## src/rtl/data_reader.sv

```systemverilog
`default_nettype none
// ============================================================================
// Module   : data_reader
// Purpose  : Memory-to-AXIS streamer. On a start pulse, reads len consecutive
//            words from a 1-cycle-latency BRAM read port starting at
//            base_addr, and emits them in order as an AXIS master stream with
//            tlast on the final beat. A 2-entry output buffer absorbs the
//            read latency and downstream backpressure, so the stream runs at
//            one beat per cycle while m_axis_tready stays high.
// Revision : 1.0  initial release
// ----------------------------------------------------------------------------
// Ports
//   clk            in   1           clock, rising edge
//   rst            in   1           synchronous reset, active-high
//   start          in   1           begin a transfer (ignored while busy)
//   base_addr      in   ADDR_WIDTH  first word address, sampled on start
//   len            in   LEN_WIDTH   transfer length in words, sampled on start
//   busy           out  1           transfer in progress (RUN or DONE)
//   done           out  1           one-cycle completion pulse
//   mem_re         out  1           memory read enable
//   mem_addr       out  ADDR_WIDTH  memory read address
//   mem_do         in   DATA_WIDTH  memory read data, valid 1 cycle after mem_re
//   m_axis_tvalid  out  1           AXIS valid
//   m_axis_tdata   out  DATA_WIDTH  AXIS data
//   m_axis_tlast   out  1           AXIS last beat marker
//   m_axis_tready  in   1           AXIS ready
// ============================================================================
module data_reader #(
    parameter int DATA_WIDTH = 64,
    parameter int ADDR_WIDTH = 10,
    parameter int LEN_WIDTH  = 16
) (
    input  logic                  clk,
    input  logic                  rst,
    input  logic                  start,
    input  logic [ADDR_WIDTH-1:0] base_addr,
    input  logic [LEN_WIDTH-1:0]  len,
    output logic                  busy,
    output logic                  done,
    output logic                  mem_re,
    output logic [ADDR_WIDTH-1:0] mem_addr,
    input  logic [DATA_WIDTH-1:0] mem_do,
    output logic                  m_axis_tvalid,
    output logic [DATA_WIDTH-1:0] m_axis_tdata,
    output logic                  m_axis_tlast,
    input  logic                  m_axis_tready
);

    typedef enum logic [1:0] {
        ST_IDLE = 2'd0,
        ST_RUN  = 2'd1,
        ST_DONE = 2'd2
    } state_t;

    state_t                state_q;
    logic [ADDR_WIDTH-1:0] addr_q;        // base + issued count, wraps naturally
    logic [LEN_WIDTH-1:0]  len_q;
    logic [LEN_WIDTH-1:0]  issued_q;
    logic [LEN_WIDTH-1:0]  sent_q;
    logic                  in_flight_q;   // a read was issued last cycle
    logic                  in_flight_last_q;
    logic [1:0]            occ_q;         // output buffer occupancy, 0..2
    logic [DATA_WIDTH-1:0] head_data_q;
    logic                  head_last_q;
    logic [DATA_WIDTH-1:0] tail_data_q;
    logic                  tail_last_q;

    logic                  pop;
    logic                  push;
    logic                  issue;
    logic                  issue_last;
    logic [2:0]            pending;

    assign pop  = m_axis_tvalid & m_axis_tready;
    assign push = in_flight_q;

    // Words that will occupy the buffer at the next edge if no read is issued
    // now. pop implies occ_q >= 1, so this never underflows.
    assign pending    = {1'b0, occ_q} + {2'b00, in_flight_q} - {2'b00, pop};
    assign issue      = (state_q == ST_RUN) && (issued_q < len_q) && (pending < 3'd2);
    assign issue_last = (issued_q == len_q - LEN_WIDTH'(1));

    assign busy          = (state_q != ST_IDLE);
    assign done          = (state_q == ST_DONE);
    assign mem_re        = issue;
    assign mem_addr      = addr_q;
    assign m_axis_tvalid = (occ_q != 2'd0);
    assign m_axis_tdata  = head_data_q;
    // Head last flag may be stale once the buffer drains, so qualify it.
    assign m_axis_tlast  = m_axis_tvalid & head_last_q;

    always_ff @(posedge clk) begin
        if (rst) begin
            state_q          <= ST_IDLE;
            addr_q           <= '0;
            len_q            <= '0;
            issued_q         <= '0;
            sent_q           <= '0;
            in_flight_q      <= 1'b0;
            in_flight_last_q <= 1'b0;
            occ_q            <= 2'd0;
            head_data_q      <= '0;
            head_last_q      <= 1'b0;
            tail_data_q      <= '0;
            tail_last_q      <= 1'b0;
        end else begin
            // Read pipeline: the last-beat tag travels with the read so it can
            // be stored next to the data when it lands.
            in_flight_q      <= issue;
            in_flight_last_q <= issue & issue_last;

            if (issue) begin
                addr_q   <= addr_q + ADDR_WIDTH'(1);
                issued_q <= issued_q + LEN_WIDTH'(1);
            end

            if (pop) begin
                sent_q <= sent_q + LEN_WIDTH'(1);
            end

            // Two-entry FIFO: head feeds the AXIS port, tail is the spare slot.
            if (push && pop) begin
                if (occ_q == 2'd1) begin
                    head_data_q <= mem_do;
                    head_last_q <= in_flight_last_q;
                end else begin
                    head_data_q <= tail_data_q;
                    head_last_q <= tail_last_q;
                    tail_data_q <= mem_do;
                    tail_last_q <= in_flight_last_q;
                end
            end else if (push) begin
                if (occ_q == 2'd0) begin
                    head_data_q <= mem_do;
                    head_last_q <= in_flight_last_q;
                end else begin
                    tail_data_q <= mem_do;
                    tail_last_q <= in_flight_last_q;
                end
                occ_q <= occ_q + 2'd1;
            end else if (pop) begin
                head_data_q <= tail_data_q;
                head_last_q <= tail_last_q;
                occ_q       <= occ_q - 2'd1;
            end

            case (state_q)
                ST_IDLE: begin
                    if (start) begin
                        if (len != '0) begin
                            state_q  <= ST_RUN;
                            len_q    <= len;
                            addr_q   <= base_addr;
                            issued_q <= '0;
                            sent_q   <= '0;
                        end else begin
                            // Empty transfer: report completion without
                            // touching memory or the stream.
                            state_q <= ST_DONE;
                        end
                    end
                end
                ST_RUN: begin
                    if (pop && (sent_q == len_q - LEN_WIDTH'(1))) begin
                        state_q <= ST_DONE;
                    end
                end
                ST_DONE: begin
                    state_q <= ST_IDLE;
                end
                default: begin
                    state_q <= ST_IDLE;
                end
            endcase
        end
    end

endmodule
`default_nettype wire
```

## config.mk

```make
export PLATFORM = asap7
export DESIGN_NAME = data_reader
export DESIGN_NICKNAME = d
export VERILOG_FILES = /design/src/rtl/data_reader.sv
export SDC_FILE = /design/constraint.sdc
export NUM_CORES = 1
export LEC_CHECK = 0
export ABC_AREA = 1
export BUFFER_PORTS_ARGS = -buffer_cell BUFx4_ASAP7_75t_R
export CORE_MARGIN = 1.5
export CORE_UTILIZATION = 40
export CORNER = TC
export DETAILED_ROUTE_END_ITERATION = 12
export PLACE_DENSITY = 0.65
export SKIP_LAST_GASP = 1
export SYNTH_ARGS = -nofsm -noshare
export SYNTH_HDL_FRONTEND = slang
export SYNTH_SLANG_ARGS = --single-unit
```

## constraint.sdc

```tcl
# times in ps, capacitances in fF
create_clock -name clk -period 380 [get_ports clk]
set_input_delay 19 -clock clk [delete_from_list [all_inputs] [get_ports clk]]
set_output_delay 19 -clock clk [all_outputs]
set_load 10 [all_outputs]
```

======== After elaboration in Yosys (flattened, before gate mapping) ========
Index checks and enable logic that the tools add are counted.
cells by class
  divide/modulo/power cells ............... 0
  muxes and demuxes ....................... 36
  reductions and logical operators ........ 17
  shifts and indexed selects .............. 0
  multiply operators ...................... 0
  bitwise operators ....................... 4
  $add $sub $neg .......................... 8
  equal/unequal tests ..................... 10
  order comparisons ....................... 2
operators by type and width
  cell                   number
  $mux 64                9
  $mux 16                8
  $mux 10                4
  $add 16x1->16 const B  2
  $eq 16x16->1           2
  $lt 16x16->1           1
  $reduce_bool 16->1     1
  $sub 16x1->16 const B  1
  $add 10x1->10 const B  1
  $mux 2                 5
  $mux 1                 9
  $reduce_bool 2->1      4
  $ne 2x2->1 const B     3
  $reduce_and 2->1       3
  $reduce_and 3->1       2
  $eq 2x1->1 const B     2
  $logic_and 1x1->1      4
  $logic_not 2->1        2
  $pmux 2 s2             1
  $add 2x1->3            1
  $and 1x1->1            3
  $lt 3x2->1 const B     1
  $ne 3x1->1 const B     1
  $reduce_bool 3->1      1
  other kinds (6)        6
storage, ports and cells
  bits in registers ....................... 194
  bits in latches ......................... 0
  memory bits (read-only) ................. 0
  output and inout port bits .............. 79
  input port bits ......................... 94
  memory bits (writable) .................. 0
  word-level logic and storage cells ...... 89
  memories ................................ 0

======== Depth between registers and ports, before layout ========
Gate-level depths: netlist of run 1.
  word-level depth ........................ 9
  mapped depth ............................ 14
  depth with buffers taken out ............ 12

======== Worst setup path after synthesis of run 1 ========
No wires, ideal clock.
  path kind ............................... reg2reg
  start point ............................. register occ_q[1]
  end point ............................... register sent_q[14]
  stages on the path, launching flop included .. 12
  setup time .............................. 20.7 ps
  period minus slack after synthesis ...... 356.5 ps
  slack ................................... 23.5 ps
  data arrival time ....................... 335.8 ps
  data required time ...................... 359.3 ps
  path buffers ............................ 0
  cell sequence ........................... DFFHQNx1 -> NAND2x2 -> AND2x4 -> INVx3 -> NOR2x2 -> INVx2 -> OR3x2 -> OR3x1 -> NOR2x2 -> AND2x4 -> XOR2x1 -> NOR2x1
on the way
  word-level cells in the longest chain between the ends .. 6
RTL lines
  item                    RTL line  source
  from (decl)             62        logic [1:0] occ_q;
  from (signal assigned)  140       occ_q <= occ_q + 2'd1;
  from (signal assigned)  144       occ_q <= occ_q - 2'd1;
  $reduce_bool 2->1 (*)   87        assign m_axis_tvalid = (occ_q != 2'd0);
  via m_axis_tvalid       43        output logic m_axis_tvalid,
  $and 1x1->1 (*)         74        assign pop = m_axis_tvalid & m_axis_tready;
  $mux 16 (*)             117       if (pop) begin
  $mux 16                 150       if (len != '0) begin
  $mux 16                 149       if (start) begin
  $mux 16 (*)             147       case (state_q)
  to (signal assigned)    118       sent_q <= sent_q + LEN_WIDTH'(1);
  to (decl)               59        logic [LEN_WIDTH-1:0] sent_q;
The timed path passes the listed nets; every way through them passes the cells marked *.
A chain may end at the register's enable or synchronous reset.

======== Worst setup path in the final report of run 1 ========
  start point ............................. register len_q[14]
  end point ............................... output mem_re
on the way
  word-level cells in the longest chain between the ends .. 3
RTL lines
  item                             RTL line  source
  from (decl)                      57        logic [LEN_WIDTH-1:0] len_q;
  from (signal assigned)           152       len_q <= len;
  $lt 16x16->1                     80        assign issue = (state_q == ST_RUN) && (issued_q < len_q) && (pending < 3'd2);
  $logic_and 1x1->1 (2 in series)  80
  to (decl)                        40        output logic mem_re,
Every way passes these cells.

==> flow_metrics.py, run 1 <==
metrics = {
    "die": {
        "num_rows": 79,
        "dieWidth_microns": 24.6,
        "dieArea_sq_um": 604,
        "io_pins": 173,
        "core_sq_um": 460,
        "initial_core_util_pct": 40.5,
        "fp.dieH_microns": 24.6,
    },
    "critical_path": {
        "r2r_slack_ps": 18,
        "cp_max_fo": 7,
        "r2r-start": "occ_q[1]",
        "cp_data_arrival_time_ps": 346,
        "reg2regPathDepth": 12,
        "critical_path.endpoint_type": "primary output",
        "cp-start-kind": "register",
        "critical_path_class": "register to primary output",
        "r2r-end": "sent_q[14]",
        "crit_required_ps": 361,
    },
    "min_path": {
        "min_to": "tail_data_q[32]",
        "worstHoldStart": "mem_do[32]",
        "hold_depth": 4,
        "hold_path_class": "input pin to register",
    },
    "pwr": {
        "clkPwrFrac_pct": 33.0,
        "power_density_nw_per_um2": 9070,
        "power_leakage_nw": 221,
        "p_seq_share_pct": 34.4,
        "p_comb_share_pct": 32.6,
        "swShare_pct": 33.6,
        "peakVddDrop_v": 0.00684,
        "p_sw_mw": 0.694,
        "internal_power_mw": 1.37,
    },
    "logic_synthesis": {
        "synth-compound-area-share_pct": 35.3,
        "yosys.area_share.adder_pct": 0.141,
        "syn_area_sq_um": 186,
        "synth-xor-area-share_pct": 4.58,
        "syn_inst": 1599,
        "yosysWarningCount": 1,
        "syn_area_per_cell_sq_um": 0.116,
        "synth-seq-cells": 194,
        "synth_comb_area_leader": "compound AO/OA/AOI/OAI gates",
        "yosysUniqueCellTypes": 37,
        "synth_nets": 1693,
        "ys_seq_area_share_pct": 30.4,
        "yosys.area_share.simple_pct": 18.4,
    },
    "global_route": {
        "grt_pass1_vias": 13500,
        "grt.overflow.total": 0,
        "grt_pass1_wl_microns": 6870,
        "grt_use_total_pct": 8.68,
        "grt_max_degree": 129,
    },
    "sta": {
        "slew_headroom_pct": 8.71,
        "final-setup-viol-count": 0,
        "rsz0062_at_grt": "false",
        "maxSlewViolCount": 0,
        "fin_crit_sh_pct": 96.0,
        "fin_skew_ps": 7.98,
        "hold_viol_final": 0,
        "setup_tns_ps": 0,
        "max_freq_mhz": 2740,
        "period_needed_ps": 365,
        "worst_slew_pin_slew_ps": 292,
    },
    "detailed_routing": {
        "remaining_drc_errors": 0,
        "vias": 14400,
        "m3WireLength_microns": 2110,
        "viasPerCell": 6.85,
        "dr.pass1.iters": 4,
        "m2Wirelength_microns": 1790,
        "finalWirelength_microns": 4340,
        "routedWlPerCell_microns": 2.07,
        "drt_iter0_drc": 217,
        "antenna_left": 0,
        "wl_m4_microns": 325,
    },
    "finish": {
        "num_antenna_cells": 0,
        "final_core_util_pct": 49.6,
        "drive_gt1_share_pct": 40.9,
        "syn_to_final_growth_pct": 22.3,
        "fin_nets": 2019,
        "fillers": 2364,
        "finalNonFillerCells": 2096,
    },
    "placed_design": {
        "dp.cells": 1859,
        "gp_congestion": 0.548,
        "io_buffers": 172,
        "dpl.hpwl_microns": 2920,
    },
    "job": {
        "drv_cap": 0,
    },
    "run_status": {
        "status": "finished clean",
    },
    "clock_tree": {
        "clockRootBuffer": "BUFx8",
        "clkTransAtPathRegs_ps": 14,
        "cts_tree": "built",
        "cts_buffer_depth": 2,
        "clk_latency_ps": 85,
        "cts_buffers": 17,
        "htreeDepth": 4,
        "clock_sinks": 194,
    },
}
-- kinds of logic after synthesis --
family | after synthesis
AND/OR/NAND/NOR | 356
AO/OA/AOI/OAI | 599
buffers and inverters | 395
XOR/XNOR | 53
flip-flops | 194
adder cells (fa/ha/maj) | 2
-- registers in the layout, summed over array words and instances, names as in the netlist --
register,cells
head_last_q,1
in_flight_last_q,1
in_flight_q,1
issued_q,16
len_q,16
m_axis_tdata,64
mem_addr,10
occ_q,2
sent_q,16
state_q,2
tail_data_q,64
tail_last_q,1
-- power groups by stage --
| stage | combinational [mW] | sequential, mW | clock [mW] |
|---|---|---|---|
| floorplan | 0.504 | 0.721 | 0 |
| global placement | 0.631 | 0.729 | 0 |
| detailed placement | 0.634 | 0.730 | 0 |
| CTS | 0.671 | 0.711 | 0.691 |
| global route | 0.702 | 0.712 | 0.710 |
| finish | 0.673 | 0.710 | 0.682 |
-- metal layers --
layer  share of wire [%]  global-route usage [%]  vias up
M1                     -                       -     5833
M3                    49                    17.4      612
M4                   7.5                    2.62      107
M2                    41                    20.1     7810
M5                   2.7                    2.10        0
M7                     0                       0        -
M6                     0                       0        0
-- worst max path at each step --
stage                       endpoint  slack, ps  depth (start not counted)   startpoint
after floorplan           sent_q[14]         23                         11     occ_q[1]
after global placement    state_q[1]         31                         10     len_q[0]
after detailed placement  state_q[1]         27                         10     len_q[0]
after CTS                     mem_re          7                          8     occ_q[1]
after global routing          mem_re       0.08                          9  issued_q[3]
final                         mem_re         15                          8    len_q[14]
-- layout make-up --
cell class / count / area (sq um) / area share (%)
repair buffers: 413 / 36.8 / 16.2
flip-flops and latches: 194 / 56.6 / 24.9
well taps: 158 / 4.61 / 2.02
clock buffers: 25 / 7.33 / 3.22
clock inverters: 7 / 0.627 / 0.275
multi-input cells: 1010 / 109 / 47.8
inverters: 289 / 12.9 / 5.65
-- cells in the mapped netlist (all sizes together) --
library cell,number,area (sq um)
INV,289,12.7
OA21,244,24.9
DFFHQN,194,56.6
AO21,155,13.6
NAND2,129,11.4
NOR2,126,11.5
BUF,106,8.00
AOI21,95,11.1
AOI211,68,11.9
XOR2,43,6.91
OAI21,32,3.73
AND3,25,2.20
AND2,19,1.78
NAND3,18,3.02
OR3,13,1.15
NOR3,10,1.60
OR4,10,1.02
XNOR2,10,1.62
AND4,3,0.306
OA211,3,0.350
AOI22,2,0.292
MAJ,2,0.262
AND5,1,0.117
OR2,1,0.0875
OR5,1,0.117
-- stage by stage --
step                hold WS [ps]  total power [mW]  area (sq um)  setup WS (ps)
CTS                        0.119              2.07           226           6.80
floorplan                   26.1              1.22           186           23.5
global route              0.0416              2.12           228         0.0782
global placement            53.0              1.36           205           31.3
finish                      4.12              2.07           228           15.3
detailed placement          52.8              1.36           205           26.5
-- worst max-delay path: stages (launching register included) --
cell,delay [ps]
DFFHQNx1,63
BUFx3,35
NAND2x1,16
MAJx2,23
AND3x1,24
AND2x2,25
INVx1,11
AOI21x1,27
BUFx4f,35
-- what timing repair did --
action,4_1_cts,5_1_grt
hold buffers,184,9
setup buffers,2,10
hold endpoints to repair,148,9
endpoints found under the setup margin,1,1
gates resized for setup,6,1
-- cells in the final DEF, fill, tap and decap left out, types with 42 or more instances in the layout --
master / count
DFFHQNx1: 190
AOI211x1: 68
INVx1: 278
NOR2x1: 118
BUFx4: 171
NAND2x1: 127
AO21x1: 155
AOI21x1: 95
OA21x2: 244
XOR2x2: 42
BUFx2: 194
Power figures use the tool's default switching activity.
==> run 2, diff against run 1 <==
CORE_UTILIZATION = 25   (was 40)
PLACE_DENSITY = 0.48   (was 0.65)
==> run 2 against run 1 <==
  * Register-to-register slack worse by 9.5 ps
  * Utilization is 18 points lower
  * Final cell count is 5.4% higher
  * First-iteration DRC count is 41% lower
  * Total power is 2.4% higher
  * Wire length is 15% higher
  * Critical endpoint is now m_axis_tdata[8]
  * Highest routed layer unchanged
==> flow_metrics.py, run 2 (synthesis results as in run 1) <==
metrics = {
    "finish": {
        "syn_to_final_growth_pct": 25.6,
        "num_antenna_cells": 0,
        "drive_gt1_share_pct": 42.3,
        "fin_nets": 2039,
        "layout_commonest_cell": "INVx1",
        "mostFrequentLayoutCells": "INVx1, OA21x2, BUFx2",
        "final_core_util_pct": 31.8,
    },
    "die": {
        "dieArea_sq_um": 918,
        "num_rows": 100,
        "fp.dieH_microns": 30.3,
        "core_sq_um": 736,
        "io_pins": 173,
        "dieWidth_microns": 30.3,
        "initial_core_util_pct": 25.3,
    },
    "sta": {
        "maxSlewViolCount": 0,
        "rsz0062_at_grt": "false",
        "setup_tns_ps": 0,
        "max_freq_mhz": 2690,
        "slew_headroom_pct": 23.8,
        "worst_slew_pin_slew_ps": 244,
        "period_needed_ps": 371,
        "fin_crit_sh_pct": 97.7,
        "fin_skew_ps": 9.56,
        "final-setup-viol-count": 0,
        "hold_viol_final": 0,
    },
    "critical_path": {
        "r2r-end": "m_axis_tdata[8]",
        "r2r-start": "in_flight_q",
        "cp-start-kind": "register",
        "reg2regPathDepth": 7,
        "critical_path.endpoint_type": "register",
        "cp_max_fo": 68,
        "critical_path_class": "register to register",
        "r2r_slack_ps": 9,
        "crit_required_ps": 452,
        "cp_data_arrival_time_ps": 443,
    },
    "global_route": {
        "grt.overflow.total": 0,
        "grt_pass1_wl_microns": 7630,
        "grt_pass1_vias": 13600,
        "grt_use_total_pct": 6.52,
        "grt_max_degree": 129,
    },
    "run_status": {
        "status": "finished clean",
    },
    "clock_tree": {
        "htreeDepth": 4,
        "clkTransAtPathRegs_ps": 15,
        "cts_buffer_depth": 2,
        "cts_tree": "built",
        "cts_buffers": 17,
        "clk_latency_ps": 86,
        "clockRootBuffer": "BUFx8",
        "clock_sinks": 194,
    },
    "job": {
        "drv_cap": 0,
    },
    "detailed_routing": {
        "m3WireLength_microns": 2350,
        "finalWirelength_microns": 4980,
        "dr.pass1.iters": 4,
        "vias": 14500,
        "routedWlPerCell_microns": 2.25,
        "m2Wirelength_microns": 2200,
        "drt_iter0_drc": 129,
        "antenna_left": 0,
        "wl_m4_microns": 321,
        "viasPerCell": 6.58,
        "remaining_drc_errors": 0,
    },
    "placed_design": {
        "gp_congestion": 0.541,
        "io_buffers": 172,
        "dpl.hpwl_microns": 3310,
    },
    "min_path": {
        "hold_path_class": "input pin to register",
        "min_to": "tail_data_q[53]",
        "worstHoldStart": "mem_do[53]",
        "hold_depth": 4,
    },
    "pwr": {
        "p_seq_share_pct": 33.6,
        "power_leakage_nw": 226,
        "p_sw_mw": 0.716,
        "swShare_pct": 33.8,
        "power_density_nw_per_um2": 9040,
        "internal_power_mw": 1.40,
        "p_comb_share_pct": 32.4,
        "clkPwrFrac_pct": 33.9,
        "peakVddDrop_v": 0.00421,
    },
}
==> run 2: cell types whose count changed in the layout (fill, tap and decap cells not counted), moves of 2 or more <==
cell / delta
DFFHQNx2: +8
DFFHQNx1: -8
CKINVDCx6p67: +3
BUFx2: +5
BUFx3: +13
BUFx6f: +2
INVx2: +6
INVx1: -7
BUFx4f: -2
BUFx24: +2
==> run 2: cell type report <==
type                       instances  area, sq um
fill                            3525          502
multi-input combinational       1010          109
sequential                       194         56.7
timing repair buffer             433         38.8
inverter                         289         13.0
clock buffer                      24         7.58
tap                              251         7.32
clock inverter                     8         1.46
==> run 2: worst max-delay path: stages, from the launching register on <==
cell and delay, ps:
DFFHQNx1 74, INVx4 15, BUFx6f 28, BUFx24 80, NAND2x1 22, OA21x2 24, AO21x1 22, AOI21x1 11
==> run 2: power groups by stage <==
stage | combinational [mW] | sequential, mW | clock [mW]
3_3_place_gp | 0.639 | 0.731 | 0
3_5_place_dp | 0.641 | 0.731 | 0
6_report | 0.686 | 0.711 | 0.717
4_1_cts | 0.683 | 0.713 | 0.729
2_1_floorplan | 0.504 | 0.721 | 0
5_1_grt | 0.718 | 0.713 | 0.749
==> run 2: what timing repair did <==
action                                  4_1_cts  5_1_grt
endpoints found under the setup margin        1        1
hold endpoints to repair                    157        0
resized for setup                             9       15
pin swaps                                     1        3
setup buffers                                 3       23
hold buffers                                199        0
==> run 2: worst max-delay path by stage <==
stage                            from  cells past startpoint               to
after floorplan              occ_q[1]                     11       sent_q[14]
after global placement       len_q[1]                     10       state_q[1]
after detailed placement     occ_q[1]                      7   tail_data_q[8]
after CTS                   len_q[15]                      9           mem_re
after global routing        len_q[13]                     10           mem_re
final                     in_flight_q                      7  m_axis_tdata[8]
==> run 2: metal layers <==
layer	vias to the layer above	part of all wire, %	global-route usage [%]
M5	0	2.1	1.36
M3	509	47	12.8
M2	8055	44	15.6
M6	0	0	0
M4	103	6.4	2.08
M7	-	0	0
M1	5873	-	-
==> run 2: metrics by stage <==
stage	power, mW	hold WS (ps)	setup WS, ps	instance area [sq um]	instances
after global routing	2.18	1.15	0.128	234	2209
after floorplan	1.22	26.1	23.5	186	1599
after CTS	2.12	0.0472	1.03	231	2185
final	2.11	6.73	8.76	234	2209
after global placement	1.37	52.9	30.0	207	1951
after detailed placement	1.37	52.9	27.1	207	1951
==> run 3, diff against run 2 <==
REMOVE_ABC_BUFFERS = 1   (was unset)
==> run 3 against run 2 <==
  * Combinational power about the same
  * Hold slack worse by 0.34 ps
  * Largest power group is now sequential cells
  * Utilization decreased by 0.12 points
  * First-iteration DRC count grew 23%
  * Non-clock buffer count decreased by 1
  * Register-to-register slack better by 9.8 ps
==> flow_metrics.py, run 3 (synthesis results as in run 1) <==
metrics = {
    "run_status": {
        "status": "finished clean",
    },
    "pwr": {
        "p_seq_share_pct": 34.9,
        "power_mw": 2.03,
        "peakVddDrop_v": 0.00407,
        "internal_power_mw": 1.28,
        "clkPwrFrac_pct": 31.4,
        "power_density_nw_per_um2": 8720,
        "swShare_pct": 36.9,
        "p_sw_mw": 0.748,
        "power_leakage_nw": 223,
        "p_comb_share_pct": 33.7,
    },
    "critical_path": {
        "cp-start-kind": "register",
        "crit_required_ps": 361,
        "cp_max_fo": 5,
        "cp-endpoint": "mem_re",
        "r2r_slack_ps": 19,
        "cp_data_arrival_time_ps": 343,
        "startpoint": "issued_q[14]",
        "r2r-start": "occ_q[0]",
        "reg2regPathDepth": 11,
        "r2r-end": "sent_q[14]",
        "critical_path_class": "register to primary output",
        "critical_path.endpoint_type": "primary output",
    },
    "sta": {
        "slew_headroom_pct": 12.0,
        "fin_crit_sh_pct": 95.3,
        "fin_skew_ps": 9.51,
        "maxSlewViolCount": 0,
        "worst_slew_pin_slew_ps": 282,
        "max_freq_mhz": 2760,
        "timing.hold.ws_ps": 6.38,
        "final-setup-viol-count": 0,
        "hold_viol_final": 0,
        "rsz0062_at_grt": "false",
        "period_needed_ps": 362,
    },
    "finish": {
        "final_core_util_pct": 31.6,
        "mostFrequentLayoutCells": "INVx1, OA21x2, BUFx2",
        "num_antenna_cells": 0,
        "layout_commonest_cell": "INVx1",
        "syn_to_final_growth_pct": 25.1,
        "fin_nets": 2038,
        "finalNonFillerCells": 2208,
        "drive_gt1_share_pct": 41.5,
    },
    "detailed_routing": {
        "topRoutingLayerUsed": "M5",
        "viasPerCell": 6.59,
        "antenna_left": 0,
        "m3WireLength_microns": 2330,
        "drt_iter0_drc": 159,
        "finalWirelength_microns": 5010,
        "dr.pass1.iters": 4,
        "m2Wirelength_microns": 2230,
        "wl_m4_microns": 341,
        "routedWlPerCell_microns": 2.27,
        "vias": 14600,
        "remaining_drc_errors": 0,
    },
    "global_route": {
        "grt_use_total_pct": 6.59,
        "grt_pass1_wl_microns": 7690,
        "grt_pass1_vias": 13800,
        "grt_max_degree": 129,
        "grt.overflow.total": 0,
    },
    "clock_tree": {
        "cts_buffers": 17,
        "clk_latency_ps": 85,
        "htreeDepth": 4,
        "cts_tree": "built",
        "clock_sinks": 194,
        "clockRootBuffer": "BUFx8",
        "clkTransAtPathRegs_ps": 16,
        "cts_buffer_depth": 2,
    },
    "die": {
        "initial_core_util_pct": 25.3,
        "num_rows": 100,
        "io_pins": 173,
        "fp.dieH_microns": 30.3,
        "core_sq_um": 736,
        "dieWidth_microns": 30.3,
        "dieArea_sq_um": 918,
    },
    "placed_design": {
        "dp.cells": 1955,
        "io_buffers": 172,
        "gp_congestion": 0.537,
        "dpl.hpwl_microns": 3340,
    },
    "job": {
        "drv_cap": 0,
    },
    "min_path": {
        "hold_path_class": "input pin to register",
    },
}
==> run 3: cell count changes in the layout (fill, tap and decap cells not counted), moves of 5 or more <==
cell / change
INVx1: +8
INVx2: -8
DFFHQNx1: +7
DFFHQNx2: -7
BUFx24: -5
BUFx3: -5
==> run 3: layer usage <==
metal / up-vias / global-route usage, %
M1: 5871 / -
M2: 7993 / 16.0
M3: 603 / 12.8
M4: 85 / 1.63
M5: 0 / 1.70
M6: 0 / 0
M7: - / 0
==> run 3: repair_timing <==
| action | 4_1_cts | 5_1_grt |
|---|---|---|
| hold endpoints to repair | 160 | 1 |
| setup endpoints to repair | 1 | 1 |
| setup buffers | 2 | 17 |
| hold buffers | 201 | 1 |
| gates resized for setup | 3 | 6 |
==> run 3: metrics by stage <==
stage	TNS, ps	instance area (sq um)	setup slack, ps
after global placement	0	208	29.3
after CTS	0	231	1.37
after detailed placement	0	208	23.6
after global routing	0	233	0.0711
final	0	233	17.8
after floorplan	-107138	178	-814
==> run 3: area by class of cell <==
type                    count  area, sq um
clock buffers              17         5.31
clock inverters            15         3.31
fillers                  3486          503
inverters                 289         12.9
multi-input cells        1010          109
flip-flops and latches    194         56.6
well taps                 251         7.32
repair buffers            432         38.6
==> run 3: worst min-delay path by stage <==
| stage | start | end | slack, ps | depth (start not counted) |
|---|---|---|---|---|
| 2_1_floorplan | rst | issued_q[13] | 14 | 1 |
| 3_3_place_gp | base_addr[9] | mem_addr[9] | 52 | 3 |
| 3_5_place_dp | base_addr[4] | mem_addr[4] | 53 | 3 |
| 4_1_cts | mem_do[48] | tail_data_q[48] | 0.4 | 4 |
| 5_1_grt | mem_do[31] | tail_data_q[31] | 2 | 4 |
| 6_report | base_addr[5] | mem_addr[5] | 6 | 6 |
==> run 3: worst max-delay path, stage by stage (launching register included) <==
cell and delay, ps:
DFFHQNx1 67, XNOR2x1 34, AND2x2 29, NAND2x1 13
OR2x2 19, AND2x2 23, INVx1 11, AOI21x1 27
BUFx6f 31
==> run 3: power by group through the flow <==
stage	Clock, mW	Sequential, mW	Combinational (mW)
2_1_floorplan	0	0.727	0.501
3_3_place_gp	0	0.730	0.642
3_5_place_dp	0	0.730	0.644
4_1_cts	0.651	0.710	0.684
5_1_grt	0.671	0.710	0.717
6_report	0.638	0.708	0.685
